--- src/rtl/agu_pkg.sv ---
// Shared types and helpers for the agu_stream nested-loop address generator.
// Default widths here match the agu_stream parameter defaults.
package agu_pkg;

  localparam int unsigned AGU_BWADDR   = 21;
  localparam int unsigned AGU_BWLENGTH = 8;
  localparam int unsigned AGU_BWREP    = 16;
  localparam int unsigned AGU_NJUMPS   = 5;
  localparam int unsigned AGU_OH_W     = 32;

  typedef enum logic {AGU_IDLE, AGU_RUN} agu_state_e;

  typedef logic [AGU_BWADDR-1:0]   agu_addr_t;
  typedef logic [AGU_BWLENGTH-1:0] agu_len_t;
  typedef logic [AGU_BWREP-1:0]    agu_rep_t;

  // zero[k] flags level k (1..n-1) as exhausted; result is one-hot on the deepest
  // non-exhausted level, or bit 0 (pass wrap) when every level is exhausted.
  function automatic logic [AGU_OH_W-1:0] agu_jump_level(input logic [AGU_OH_W-1:0] zero,
                                                         input int unsigned n);
    logic [AGU_OH_W-1:0] oh;
    oh    = '0;
    oh[0] = 1'b1;
    for (int unsigned k = 1; k < n; k++) begin
      if (!zero[k]) begin
        oh    = '0;
        oh[k] = 1'b1;
      end
    end
    return oh;
  endfunction

endpackage

--- src/rtl/agu_loop_cnt.sv ---
// Per-level loop down-counter: load wins over decrement; zero flag marks the level exhausted.
module agu_loop_cnt #(
  parameter int unsigned BW = 8
) (
  input  logic          clk,
  input  logic          rst_n,
  input  logic          load_i,
  input  logic          dec_i,
  input  logic [BW-1:0] load_val_i,
  output logic          zero_o
);

  logic [BW-1:0] cnt_q;

  always_ff @(posedge clk or negedge rst_n) begin
    if (!rst_n) begin
      cnt_q <= '0;
    end else if (load_i) begin
      cnt_q <= load_val_i;
    end else if (dec_i) begin
      cnt_q <= cnt_q - BW'(1);
    end
  end

  assign zero_o = (cnt_q == '0);

endmodule

--- src/rtl/agu_stream.sv ---
// N-level nested-loop address generator with valid/ready output stream.
// Optional offset windowing is enabled by defining AGU_WRAP_EN (adds win_size_i).
module agu_stream
  import agu_pkg::*;
#(
  parameter int unsigned BWADDR   = AGU_BWADDR,
  parameter int unsigned BWLENGTH = AGU_BWLENGTH,
  parameter int unsigned BWREP    = AGU_BWREP,
  parameter int unsigned NJUMPS   = AGU_NJUMPS
) (
  input  logic                                clk,
  input  logic                                rst_n,
  input  logic                                clr_i,
  input  logic                                start_i,
  input  logic [BWADDR-1:0]                   base_i,
  input  logic [BWREP-1:0]                    reps_i,
  input  logic [NJUMPS-1:0][BWADDR-1:0]       j_i,
  input  logic [NJUMPS-1:1][BWLENGTH-1:0]     l_i,
`ifdef AGU_WRAP_EN
  input  logic [BWADDR-1:0]                   win_size_i,
`endif
  output logic                                busy_o,
  output logic                                valid_o,
  input  logic                                ready_i,
  output logic [BWADDR-1:0]                   addr_o,
  output logic [NJUMPS-1:0]                   on_j_o,
  output logic                                last_o,
  output logic                                done_o
);

  agu_state_e                       state_q;
  logic [BWADDR-1:0]                base_q, offset_q, addr_q;
  logic [BWADDR-1:0]                jump_c, off_sum_c, off_nxt_c;
  logic [BWREP-1:0]                 reps_q, pass_q;
  logic [NJUMPS-1:0][BWADDR-1:0]    j_q;
  logic [NJUMPS-1:1][BWLENGTH-1:0]  l_q;
  logic                             busy_q, valid_q, done_q;
  logic [NJUMPS-1:1]                lvl_zero;
  logic [AGU_OH_W-1:0]              zero_v, oh_full;
  logic [NJUMPS-1:0]                oh;
  logic                             all_zero, last_c, acc, start_c, unused_oh;
`ifdef AGU_WRAP_EN
  logic [BWADDR-1:0]                win_q;
`endif

  assign start_c  = (state_q == AGU_IDLE) & start_i & ~clr_i;
  assign acc      = valid_q & ready_i;
  assign all_zero = &lvl_zero;

  always_comb begin
    zero_v = '1;
    for (int unsigned k = 1; k < NJUMPS; k++) zero_v[k] = lvl_zero[k];
  end

  assign oh_full   = agu_jump_level(zero_v, NJUMPS);
  assign oh        = oh_full[NJUMPS-1:0];
  assign unused_oh = |(oh_full >> NJUMPS);

  assign last_c = valid_q & all_zero & (reps_q != '0) & (pass_q == reps_q);
  assign on_j_o = (valid_q & ~last_c) ? oh : '0;
  assign last_o = last_c;

  always_comb begin
    jump_c = '0;
    for (int unsigned k = 0; k < NJUMPS; k++) begin
      if (oh[k]) jump_c = jump_c | j_q[k];
    end
  end

  assign off_sum_c = offset_q + jump_c;

`ifdef AGU_WRAP_EN
  // Sum lies in (-win, 2*win): a single add or subtract brings it back into the window.
  always_comb begin
    off_nxt_c = off_sum_c;
    if (win_q != '0) begin
      if (off_sum_c[BWADDR-1])      off_nxt_c = off_sum_c + win_q;
      else if (off_sum_c >= win_q)  off_nxt_c = off_sum_c - win_q;
    end
  end
`else
  assign off_nxt_c = off_sum_c;
`endif

  // A level reloads whenever a shallower level (or the pass wrap) takes the jump.
  for (genvar m = 1; m < NJUMPS; m++) begin : g_lvl
    logic                load, dec;
    logic [BWLENGTH-1:0] load_val;

    assign dec      = acc & oh[m];
    assign load     = start_c | (acc & ~last_c & (|oh[m-1:0]));
    assign load_val = (state_q == AGU_IDLE) ? l_i[m] : l_q[m];

    agu_loop_cnt #(.BW(BWLENGTH)) u_cnt (
      .clk        (clk),
      .rst_n      (rst_n),
      .load_i     (load),
      .dec_i      (dec),
      .load_val_i (load_val),
      .zero_o     (lvl_zero[m])
    );
  end

  always_ff @(posedge clk or negedge rst_n) begin
    if (!rst_n) begin
      state_q  <= AGU_IDLE;
      base_q   <= '0;
      offset_q <= '0;
      addr_q   <= '0;
      reps_q   <= '0;
      pass_q   <= '0;
      j_q      <= '0;
      l_q      <= '0;
      busy_q   <= 1'b0;
      valid_q  <= 1'b0;
      done_q   <= 1'b0;
`ifdef AGU_WRAP_EN
      win_q    <= '0;
`endif
    end else begin
      done_q <= 1'b0;
      if (clr_i) begin
        state_q <= AGU_IDLE;
        busy_q  <= 1'b0;
        valid_q <= 1'b0;
      end else begin
        case (state_q)
          AGU_IDLE: begin
            if (start_i) begin
              state_q  <= AGU_RUN;
              base_q   <= base_i;
              reps_q   <= reps_i;
              j_q      <= j_i;
              l_q      <= l_i;
              offset_q <= '0;
              pass_q   <= BWREP'(1);
              addr_q   <= base_i;
              busy_q   <= 1'b1;
              valid_q  <= 1'b1;
`ifdef AGU_WRAP_EN
              win_q    <= win_size_i;
`endif
            end
          end
          AGU_RUN: begin
            if (acc) begin
              if (last_c) begin
                state_q <= AGU_IDLE;
                busy_q  <= 1'b0;
                valid_q <= 1'b0;
                done_q  <= 1'b1;
              end else begin
                offset_q <= off_nxt_c;
                addr_q   <= base_q + off_nxt_c;
                if (all_zero && reps_q != '0) pass_q <= pass_q + BWREP'(1);
              end
            end
          end
          default: state_q <= AGU_IDLE;
        endcase
      end
    end
  end

  assign busy_o  = busy_q;
  assign valid_o = valid_q;
  assign addr_o  = addr_q;
  assign done_o  = done_q;

endmodule
--- config.mk ---
export PLATFORM = asap7
export DESIGN_NAME = agu_stream
export DESIGN_NICKNAME = d
export VERILOG_FILES = /design/src/rtl/agu_pkg.sv /design/src/rtl/agu_loop_cnt.sv /design/src/rtl/agu_stream.sv
export SDC_FILE = /design/constraint.sdc
export NUM_CORES = 1
export LEC_CHECK = 0
export BUFFER_PORTS_ARGS = -buffer_cell BUFx4_ASAP7_75t_R
export CAP_MARGIN = 20
export CORE_UTILIZATION = 60
export CORNER = BC
export DETAILED_ROUTE_END_ITERATION = 7
export PLACE_DENSITY = 0.83
export SKIP_CTS_REPAIR_TIMING = 1
export SLEW_MARGIN = 20
export SYNTH_ARGS = -nofsm -noshare
export SYNTH_HDL_FRONTEND = slang
export SYNTH_HIERARCHICAL = 1
export SYNTH_MINIMUM_KEEP_SIZE = 0
export SYNTH_SLANG_ARGS = --single-unit
--- constraint.sdc ---
# times in ps, capacitances in fF
create_clock -name clk -period 769 [get_ports clk]
set_input_delay 0 -clock clk [delete_from_list [all_inputs] [get_ports clk]]
set_output_delay 0 -clock clk [all_outputs]
set_load 1 [all_outputs]
==> out/results.tsv, run 1 <==
stage	metric	value	unit
logic_synthesis	leading area contributor after synthesis	DFFASRHQNx1_ASAP7_75t_R	
power_and_ir_drop	Switch Pwr	819	uW
timing	setup repair after global routing missed its margin	false	
logic_synthesis	total of warnings raised by yosys	36	
clock_network	clock transition time at the flip-flop clock pins of the worst setup and hold paths	12	ps
power_and_ir_drop	leakage power	168	nW
clock_network	CTS tree	done	
setup_path	Crit path buffers/inverters	4	
setup_path	Data arrival, critical path	723	ps
drt	mean routed wirelength per cell	2.26	um
logic_synthesis	per-instance average area after synthesis	0.146	sq um
timing	Tightest Pin Transition	207	ps
power_and_ir_drop	proportion of power drawn by the clock network	0.202	
cells_and_area	area taken by flip-flops and latches	101	sq um
placed_design	RD Place Congestion	0.594	
drt	M3 layer wire length in the routed design	3330	um
setup_path	cell repeated most along the worst path	FAx1_ASAP7_75t_R	
global_route	overall routing resource usage	0.126	
power_and_ir_drop	Internal Dissipation	1.45	mW
logic_synthesis	most frequently used cell type in the post-synthesis netlist	DFFASRHQNx1_ASAP7_75t_R	
drt	remaining number of nets flagged by the antenna check after routing	0	
timing	final setup violation count	0	
logic_synthesis	register bit total from synthesis	267	
clock_network	clk sink count	267	
job	max-cap viol count	0	
logic_synthesis	synthesized cell area	247	sq um
setup_path	CP Max Fanout	24	
timing	final worst-path cycle share	0.859	
timing	Max Fclk	1.51	GHz
logic_synthesis	top cells by area, synth	DFFASRHQNx1_ASAP7_75t_R, AO21x1_ASAP7_75t_R, NOR2x1_ASAP7_75t_R, XNOR2x2_ASAP7_75t_R, AND2x2_ASAP7_75t_R	
floorplanning	Core Footprint	404	sq um
drt	DRT Wirelength	6200	um
timing	final count of pins violating max slew	0	
logic_synthesis	unique cell type count in the Yosys netlist	52	
cells_and_area	# diodes	0	
clock_network	Clock Tree Buf Depth	3	
logic_synthesis	portion of synthesized cell area occupied by the leading cell type	0.411	
floorplanning	number of ports placed on the die boundary	209	
floorplanning	total die area	496	sq um
setup_path	CP Launch Type	flop	
floorplanning	die span in y	22.3	um
power_and_ir_drop	highest ir drop seen on vdd	0.00334	V
cells_and_area	number of nets in the finished design	2754	
logic_synthesis	share of flip-flops with an asynchronous set or reset	1.00	
power_and_ir_drop	PD cells	7130	nW/um^2
setup_path	CP max-delay cell	FAx1_ASAP7_75t_R	
hold_path	hold crit path type	in -> reg	
logic_synthesis	sequential element share of the synthesized area	0.411	
power_and_ir_drop	sequential share of power	0.303	
drt	first drt pass iteration count	4	
drt	routed length on M2	1900	um
drt	Via Count	20100	
clock_network	number of buffers created by CTS	31	
drt	initial detailed-routing violation count	608	
run_status	outcome	finished, violations left	
floorplanning	Initial Util	0.611	
clock_network	number of H-tree levels	1	
setup_path	Crit path largest cell delay	59	ps
placed_design	half-perimeter wire length after placement	3990	um
placed_design	placed cell areas	276	sq um
clock_network	clock latency on the worst-skew pair	82	ps
setup_path	Critical Path, Cell by Cell	AND4x2 > AND5x1 > BUFx3 > INVx2 > AND2x2 > OA222x2 > NOR2x1 > FAx1 > FAx1 > FAx1 > INVx1 > FAx1 > INVx1 > MAJx2 > MAJx2 > AO31x2 > AO221x2 > AND5x2 > OA31x2 > OR3x1 > AND3x2	
timing	final worst path period need	661	ps
setup_path	Setup crit end kind	flop	
placed_design	Port Buf Inserts	208	
cells_and_area	multi-input combinational cell area	132	sq um
power_and_ir_drop	total chip power	2.27	mW
timing	final hold slack	-59.3	ps
global_route	aggregate global routing overflow	0	
power_and_ir_drop	portion of total power attributed to combinational logic	0.495	
logic_synthesis	gate count of the mapped netlist	1692	
timing	summed negative setup slack over all endpoints	0	ps
cells_and_area	area grow syn2layout	29.1	%
setup_path	Worst Path Class, Setup	reg -> reg	
drt	number of vias per cell	7.34	
setup_path	largest delay contributor family on the critical path	adder cells	
timing	hold violation total from the final report	231	
setup_path	required time of the critical path	831	ps
cells_and_area	count of filler cells inserted in the layout	1703	
logic_synthesis	most used flip-flop cell after synthesis	DFFASRHQNx1_ASAP7_75t_R	
logic_synthesis	top cells by instance count after synthesis	DFFASRHQNx1_ASAP7_75t_R, AO21x1_ASAP7_75t_R, NOR2x1_ASAP7_75t_R	
global_route	largest net degree at the start of global routing	122	
global_route	wire length of the first global-routing pass	8300	um
global_route	vias in the first global route	16100	
run_status	violations in the final reports	hold timing	
timing	worst slew margin relative to its limit	0.354	
cells_and_area	post-route cell area	318	sq um
clock_network	clock tree root driver cell	BUFx4_ASAP7_75t_R	
cells_and_area	proportion of layout cells with a drive suffix above 1	0.455	
floorplanning	number of cell rows	74	
drt	M4 wirelength from detailed routing	750	um
power_and_ir_drop	switching share of power	0.361	
drt	number of design rule violations left after detail routing	0	
floorplanning	Die Span X	22.3	um
timing	final worst clock skew	7.90	ps
[sequential cells by signal, indices dropped and copies added (netlist names), 16 cells and up]
| signal | flops |
|---|---|
| reps_q | 16 |
| base_q | 21 |
| pass_q | 16 |
| g_lvl.u_cnt/cnt_q | 32 |
| l_q | 32 |
| offset_q | 21 |
| addr_o | 21 |
| j_q | 105 |
[layout by cell type (no fill, tap or decap), types with 32 or more instances in the layout]
cell type / count
XNOR2x2_ASAP7_75t_R: 71
BUFx4_ASAP7_75t_R: 210
TIEHIx1_ASAP7_75t_R: 267
INVx1_ASAP7_75t_R: 101
OA21x2_ASAP7_75t_R: 39
DFFASRHQNx1_ASAP7_75t_R: 267
BUFx8_ASAP7_75t_R: 35
NAND2x1_ASAP7_75t_R: 38
AND3x1_ASAP7_75t_R: 32
BUFx2_ASAP7_75t_R: 471
OR2x2_ASAP7_75t_R: 79
NOR2x1_ASAP7_75t_R: 218
OA211x2_ASAP7_75t_R: 33
AO21x1_ASAP7_75t_R: 266
AND2x2_ASAP7_75t_R: 111
[power groups by stage]
stage / clock network, mW / registers (mW) / logic (mW)
2_1_floorplan: 0 / 0.672 / 0.890
3_3_place_gp: 0 / 0.690 / 1.01
3_5_place_dp: 0 / 0.694 / 1.02
4_1_cts: 0.457 / 0.685 / 1.02
5_1_grt: 0.477 / 0.693 / 1.16
6_report: 0.459 / 0.688 / 1.12
[worst paths after layout]
kind | from | endpoint | slack (ps) | cells after the start
min in group asynchronous | rst_n | j_q[87]$_DFFE_PN0P_ | -2 | 7
min reg2reg | addr_o[14]$_DFFE_PN0P_ | addr_o[14]$_DFFE_PN0P_ | 39 | 1
max | g_lvl[4].u_cnt/cnt_q[3]$_DFFE_PN0P_ | addr_o[20]$_DFFE_PN0P_ | 108 | 21
max in group asynchronous | rst_n | l_q[1]$_DFFE_PN0P_ | 660 | 8
min | j_i[41] | j_q[41]$_DFFE_PN0P_ | -59 | 2
max reg2reg | g_lvl[4].u_cnt/cnt_q[3]$_DFFE_PN0P_ | addr_o[20]$_DFFE_PN0P_ | 108 | 21
[cells by family (layout without fill, tap and decap cells)]
kind of cell | count (synthesis) | after routing | synth area share
AOI/OAI and AO/OA | 513 | 513 | 0.238
xor gates and xnor gates | 98 | 98 | 0.0643
adders and majority gates | 23 | 23 | 0.0134
buffers and inverters | 198 | 837 | 0.0526
DFF | 267 | 267 | 0.411
other | 5 | 267 | 0.000887
and+or+nand+nor | 588 | 588 | 0.221
[area by class of cell]
type,instances,share of cell area
Clock buffer,53,0.0251
Multi-Input combinational cell,1222,0.415
Sequential cell,267,0.318
Tap cell,148,0.0136
Tie cell,267,0.0367
Clock inverter,2,0.000687
Timing Repair Buffer,679,0.177
Inverter,103,0.0143
[per-stage QoR]
stage	setup WS [ps]	utilization	std cells
after global routing	95.3	0.789	2741
after detailed placement	126	0.685	2226
final	108	0.789	2741
after CTS	120	0.705	2281
after floorplan	183	-	1954
after global placement	134	0.685	2226
[per-layer routing]
metal  share of wire  GRT usage  vias to the layer above
M7                 0          0                        -
M6                 0          0                        0
M5             0.036     0.0340                        2
M4              0.12     0.0294                      208
M3              0.54      0.259                     1639
M2              0.31      0.295                    10900
M1                 -          -                     7342
Power figures use the tool's default switching activity.
==> inputs of run 2 (changes only) <==
Settings changed: GPL_TIMING_DRIVEN from default to 0, PLACE_DENSITY 0.83 to 0.84, SYNTH_HIERARCHICAL 1 to default, SYNTH_MINIMUM_KEEP_SIZE 0 to default.
==> run 2 against run 1 <==
  * Via count is 4.0% higher
  * Sequential power is 2% lower
  * Clock skew rose by 1.0 ps
  * Global-route usage rose by 1.9 points
  * Register-to-register slack improved by 28 ps
  * Clock power is 5.9% higher
  * Combinational power shrank 22%
  * The flow still finishes with violations (hold timing)
  * Flip-flop and latch count did not move
  * Largest cell class unchanged
  * Worst hold slack worse by 3.4 ps
  * Largest power group unchanged
  * Clock-buffer cell count unchanged
  * First-iteration DRC count is 2.1% higher
  * Synthesized area is 5.6% lower
==> out/results.tsv, run 2 <==
stage	metric	value	unit
placed_design	number of cells after detailed placement	2206	
timing	setup repair after global routing missed its margin	false	
timing	worst slew margin relative to its limit	0.229	
job	max-cap viol count	0	
placed_design	RD Place Congestion	0.612	
global_route	wire length of the first global-routing pass	8790	um
floorplanning	number of cell rows	72	
logic_synthesis	leading area contributor after synthesis	DFFASRHQNx1_ASAP7_75t_R	
hold_path	Hold Path Depth	2	
setup_path	Setup crit end kind	flop	
timing	final count of pins violating max slew	0	
power_and_ir_drop	Switch Pwr	702	uW
drt	first drt pass iteration count	4	
global_route	largest net degree at the start of global routing	100	
setup_path	Data arrival, critical path	697	ps
power_and_ir_drop	proportion of power drawn by the clock network	0.238	
timing	Tightest Pin Transition	247	ps
setup_path	CP Launch Type	flop	
drt	M3 layer wire length in the routed design	3640	um
setup_path	required time of the critical path	832	ps
global_route	overall routing resource usage	0.145	
cells_and_area	final non-filler cell total	2717	
drt	number of design rule violations left after detail routing	0	
drt	initial detailed-routing violation count	621	
placed_design	Port Buf Inserts	207	
setup_path	CP Max Fanout	10	
power_and_ir_drop	switching share of power	0.344	
drt	number of vias per cell	7.70	
drt	M4 wirelength from detailed routing	1070	um
timing	final hold slack	-62.7	ps
logic_synthesis	top cells by instance count after synthesis	AO21x1_ASAP7_75t_R, DFFASRHQNx1_ASAP7_75t_R, NOR2x1_ASAP7_75t_R	
global_route	aggregate global routing overflow	0	
cells_and_area	number of nets in the finished design	2732	
cells_and_area	most common library cell in the layout ignoring fill and taps	BUFx2_ASAP7_75t_R	
logic_synthesis	most used flip-flop cell after synthesis	DFFASRHQNx1_ASAP7_75t_R	
floorplanning	total die area	470	sq um
clock_network	number of H-tree levels	1	
cells_and_area	registers with the most flip-flops	j_q x105, g_lvl.u_cnt.cnt_q x32, l_q x32	
logic_synthesis	most frequently used cell type in the post-synthesis netlist	AO21x1_ASAP7_75t_R	
drt	mean routed wirelength per cell	2.56	um
timing	final worst path period need	633	ps
floorplanning	Core Footprint	382	sq um
power_and_ir_drop	portion of total power attributed to combinational logic	0.430	
logic_synthesis	portion of synthesized cell area occupied by the leading cell type	0.435	
floorplanning	number of ports placed on the die boundary	209	
drt	remaining number of nets flagged by the antenna check after routing	0	
clock_network	clock transition time at the flip-flop clock pins of the worst setup and hold paths	14	ps
clock_network	clock latency on the worst-skew pair	84	ps
floorplanning	Die Span X	21.7	um
drt	DRT Wirelength	6950	um
hold_path	hold crit path type	in -> reg	
clock_network	clk sink count	267	
timing	Max Fclk	1.58	GHz
run_status	violations in the final reports	hold timing	
logic_synthesis	per-instance average area after synthesis	0.147	sq um
cells_and_area	proportion of layout cells with a drive suffix above 1	0.449	
power_and_ir_drop	PD cells	6530	nW/um^2
drt	Via Count	20900	
clock_network	number of buffers created by CTS	31	
timing	final setup violation count	0	
run_status	outcome	finished, violations left	
floorplanning	die span in y	21.7	um
power_and_ir_drop	Internal Dissipation	1.34	mW
timing	summed negative setup slack over all endpoints	0	ps
cells_and_area	# diodes	0	
placed_design	half-perimeter wire length after placement	4440	um
logic_synthesis	top cells by area, synth	DFFASRHQNx1_ASAP7_75t_R, AO21x1_ASAP7_75t_R, NOR2x1_ASAP7_75t_R, XNOR2x2_ASAP7_75t_R, BUFx2_ASAP7_75t_R	
logic_synthesis	share of flip-flops with an asynchronous set or reset	1.00	
power_and_ir_drop	leakage power	167	nW
timing	final worst-path cycle share	0.824	
power_and_ir_drop	sequential share of power	0.332	
drt	Top Metal Used	M7	
drt	routed length on M2	1860	um
timing	hold violation total from the final report	246	
cells_and_area	Largest register FFs	105	
logic_synthesis	register bit total from synthesis	267	
clock_network	Clock Tree Buf Depth	3	
clock_network	clock tree root driver cell	BUFx4_ASAP7_75t_R	
clock_network	CTS tree	done	
logic_synthesis	sequential element share of the synthesized area	0.435	
cells_and_area	leading cell types in the layout, fill and taps excluded	BUFx2_ASAP7_75t_R, AO21x1_ASAP7_75t_R, DFFASRHQNx1_ASAP7_75t_R, TIEHIx1_ASAP7_75t_R, BUFx4_ASAP7_75t_R	
timing	final worst clock skew	8.93	ps
logic_synthesis	unique cell type count in the Yosys netlist	46	
logic_synthesis	gate count of the mapped netlist	1587	
logic_synthesis	synthesized cell area	233	sq um
setup_path	number of cells on the worst reg-to-reg path	21	
floorplanning	Initial Util	0.609	
setup_path	Worst Path Class, Setup	reg -> reg	
cells_and_area	post-route cell area	312	sq um
power_and_ir_drop	highest ir drop seen on vdd	0.00308	V
global_route	vias in the first global route	16200	
logic_synthesis	total of warnings raised by yosys	1	
placed_design	placed cell areas	270	sq um
cells_and_area	largest reg by FF count	j_q	
cells_and_area	area grow syn2layout	34.2	%
[run 2: cell count changes in the layout (fill, tap and decap cells not counted), sizes merged, moves of 20 or more]
cell,change
NAND2,+31
OA211,+20
BUF,+76
AND2,-55
OR2,-43
AOI211,-21
OR3,+26
INV,-32
AND3,+20
OA222,-22
[run 2: final cells by class]
cell class | instances | area, sq um
Sequential cell | 267 | 101
Buffer | 92 | 6.95
Tie cell | 267 | 11.7
Multi-Input combinational cell | 1158 | 121
Fill cell | 1550 | 69.8
Tap cell | 144 | 4.20
Clock buffer | 53 | 8.43
Inverter | 69 | 3.02
Timing Repair Buffer | 663 | 55.0
Clock inverter | 4 | 0.350
[run 2: layer usage]
layer  vias to the layer above  GRT usage
M1                        7196          -
M2                       11100      0.328
M3                        2279      0.303
M4                         330     0.0393
M5                           8     0.0392
M6                           4          0
M7                           -          0
[run 2: critical path, stage by stage, from the launching register on]
cell	delay, ps
DFFASRHQNx1_ASAP7_75t_R	57
AND4x1_ASAP7_75t_R	47
NAND2x1_ASAP7_75t_R	17
OR4x1_ASAP7_75t_R	30
BUFx3_ASAP7_75t_R	24
OA22x2_ASAP7_75t_R	25
AO21x1_ASAP7_75t_R	18
INVx1_ASAP7_75t_R	12
FAx1_ASAP7_75t_R	68
FAx1_ASAP7_75t_R	35
FAx1_ASAP7_75t_R	32
INVx1_ASAP7_75t_R	14
FAx1_ASAP7_75t_R	27
MAJx2_ASAP7_75t_R	27
MAJx2_ASAP7_75t_R	19
OA31x2_ASAP7_75t_R	25
OA31x2_ASAP7_75t_R	24
OA21x2_ASAP7_75t_R	21
OA211x2_ASAP7_75t_R	26
XOR2x2_ASAP7_75t_R	28
OA21x2_ASAP7_75t_R	15
AO21x2_ASAP7_75t_R	12
[run 2: cell families (layout without fill, tap and decap cells)]
group | after synthesis | in the layout | share of synthesized area
adder cells (fa/ha/maj) | 27 | 27 | 0.0165
AND/OR/NAND/NOR | 522 | 522 | 0.207
AO/OA/AOI/OAI | 531 | 531 | 0.245
flip-flops | 267 | 267 | 0.435
buffers and inverters | 161 | 881 | 0.0429
XOR/XNOR | 78 | 78 | 0.0540
other | 1 | 267 | 0.000188
[run 2: path summary, 6_finish.rpt]
check,start,to,slack [ps]
worst min register to register,g_lvl[1].u_cnt.cnt_q[7]$_DFFE_PN0P_,g_lvl[1].u_cnt.cnt_q[7]$_DFFE_PN0P_,39
worst max-delay path,g_lvl[1].u_cnt.cnt_q[0]$_DFFE_PN0P_,addr_o[16]$_DFFE_PN0P_,136
worst max register to register,g_lvl[1].u_cnt.cnt_q[0]$_DFFE_PN0P_,addr_o[16]$_DFFE_PN0P_,136
min in group asynchronous,rst_n,valid_o$_DFFE_PN0P_,0.4
worst min-delay path,l_i[23],l_q[23]$_DFFE_PN0P_,-63
max in group asynchronous,rst_n,j_q[13]$_DFFE_PN0P_,655
[run 2: power groups by stage]
stage          registers, mW  logic [mW]  clock network (mW)
6_report               0.676       0.877               0.486
5_1_grt                0.681       0.904               0.499
4_1_cts                0.670       0.770               0.478
3_5_place_dp           0.679       0.768                   0
3_3_place_gp           0.680       0.756                   0
2_1_floorplan          0.664       0.636                   0
[run 2: stage by stage]
step           hold WS, ps  setup slack [ps]  power, mW   util
3_5_place_dp          14.4               161       1.45  0.707
5_1_grt              -66.1               127       2.08  0.817
2_1_floorplan        -16.9               217       1.30      -
3_3_place_gp          20.3               169       1.44  0.706
6_report             -62.7               136       2.04  0.817
4_1_cts              -70.4               151       1.92  0.730
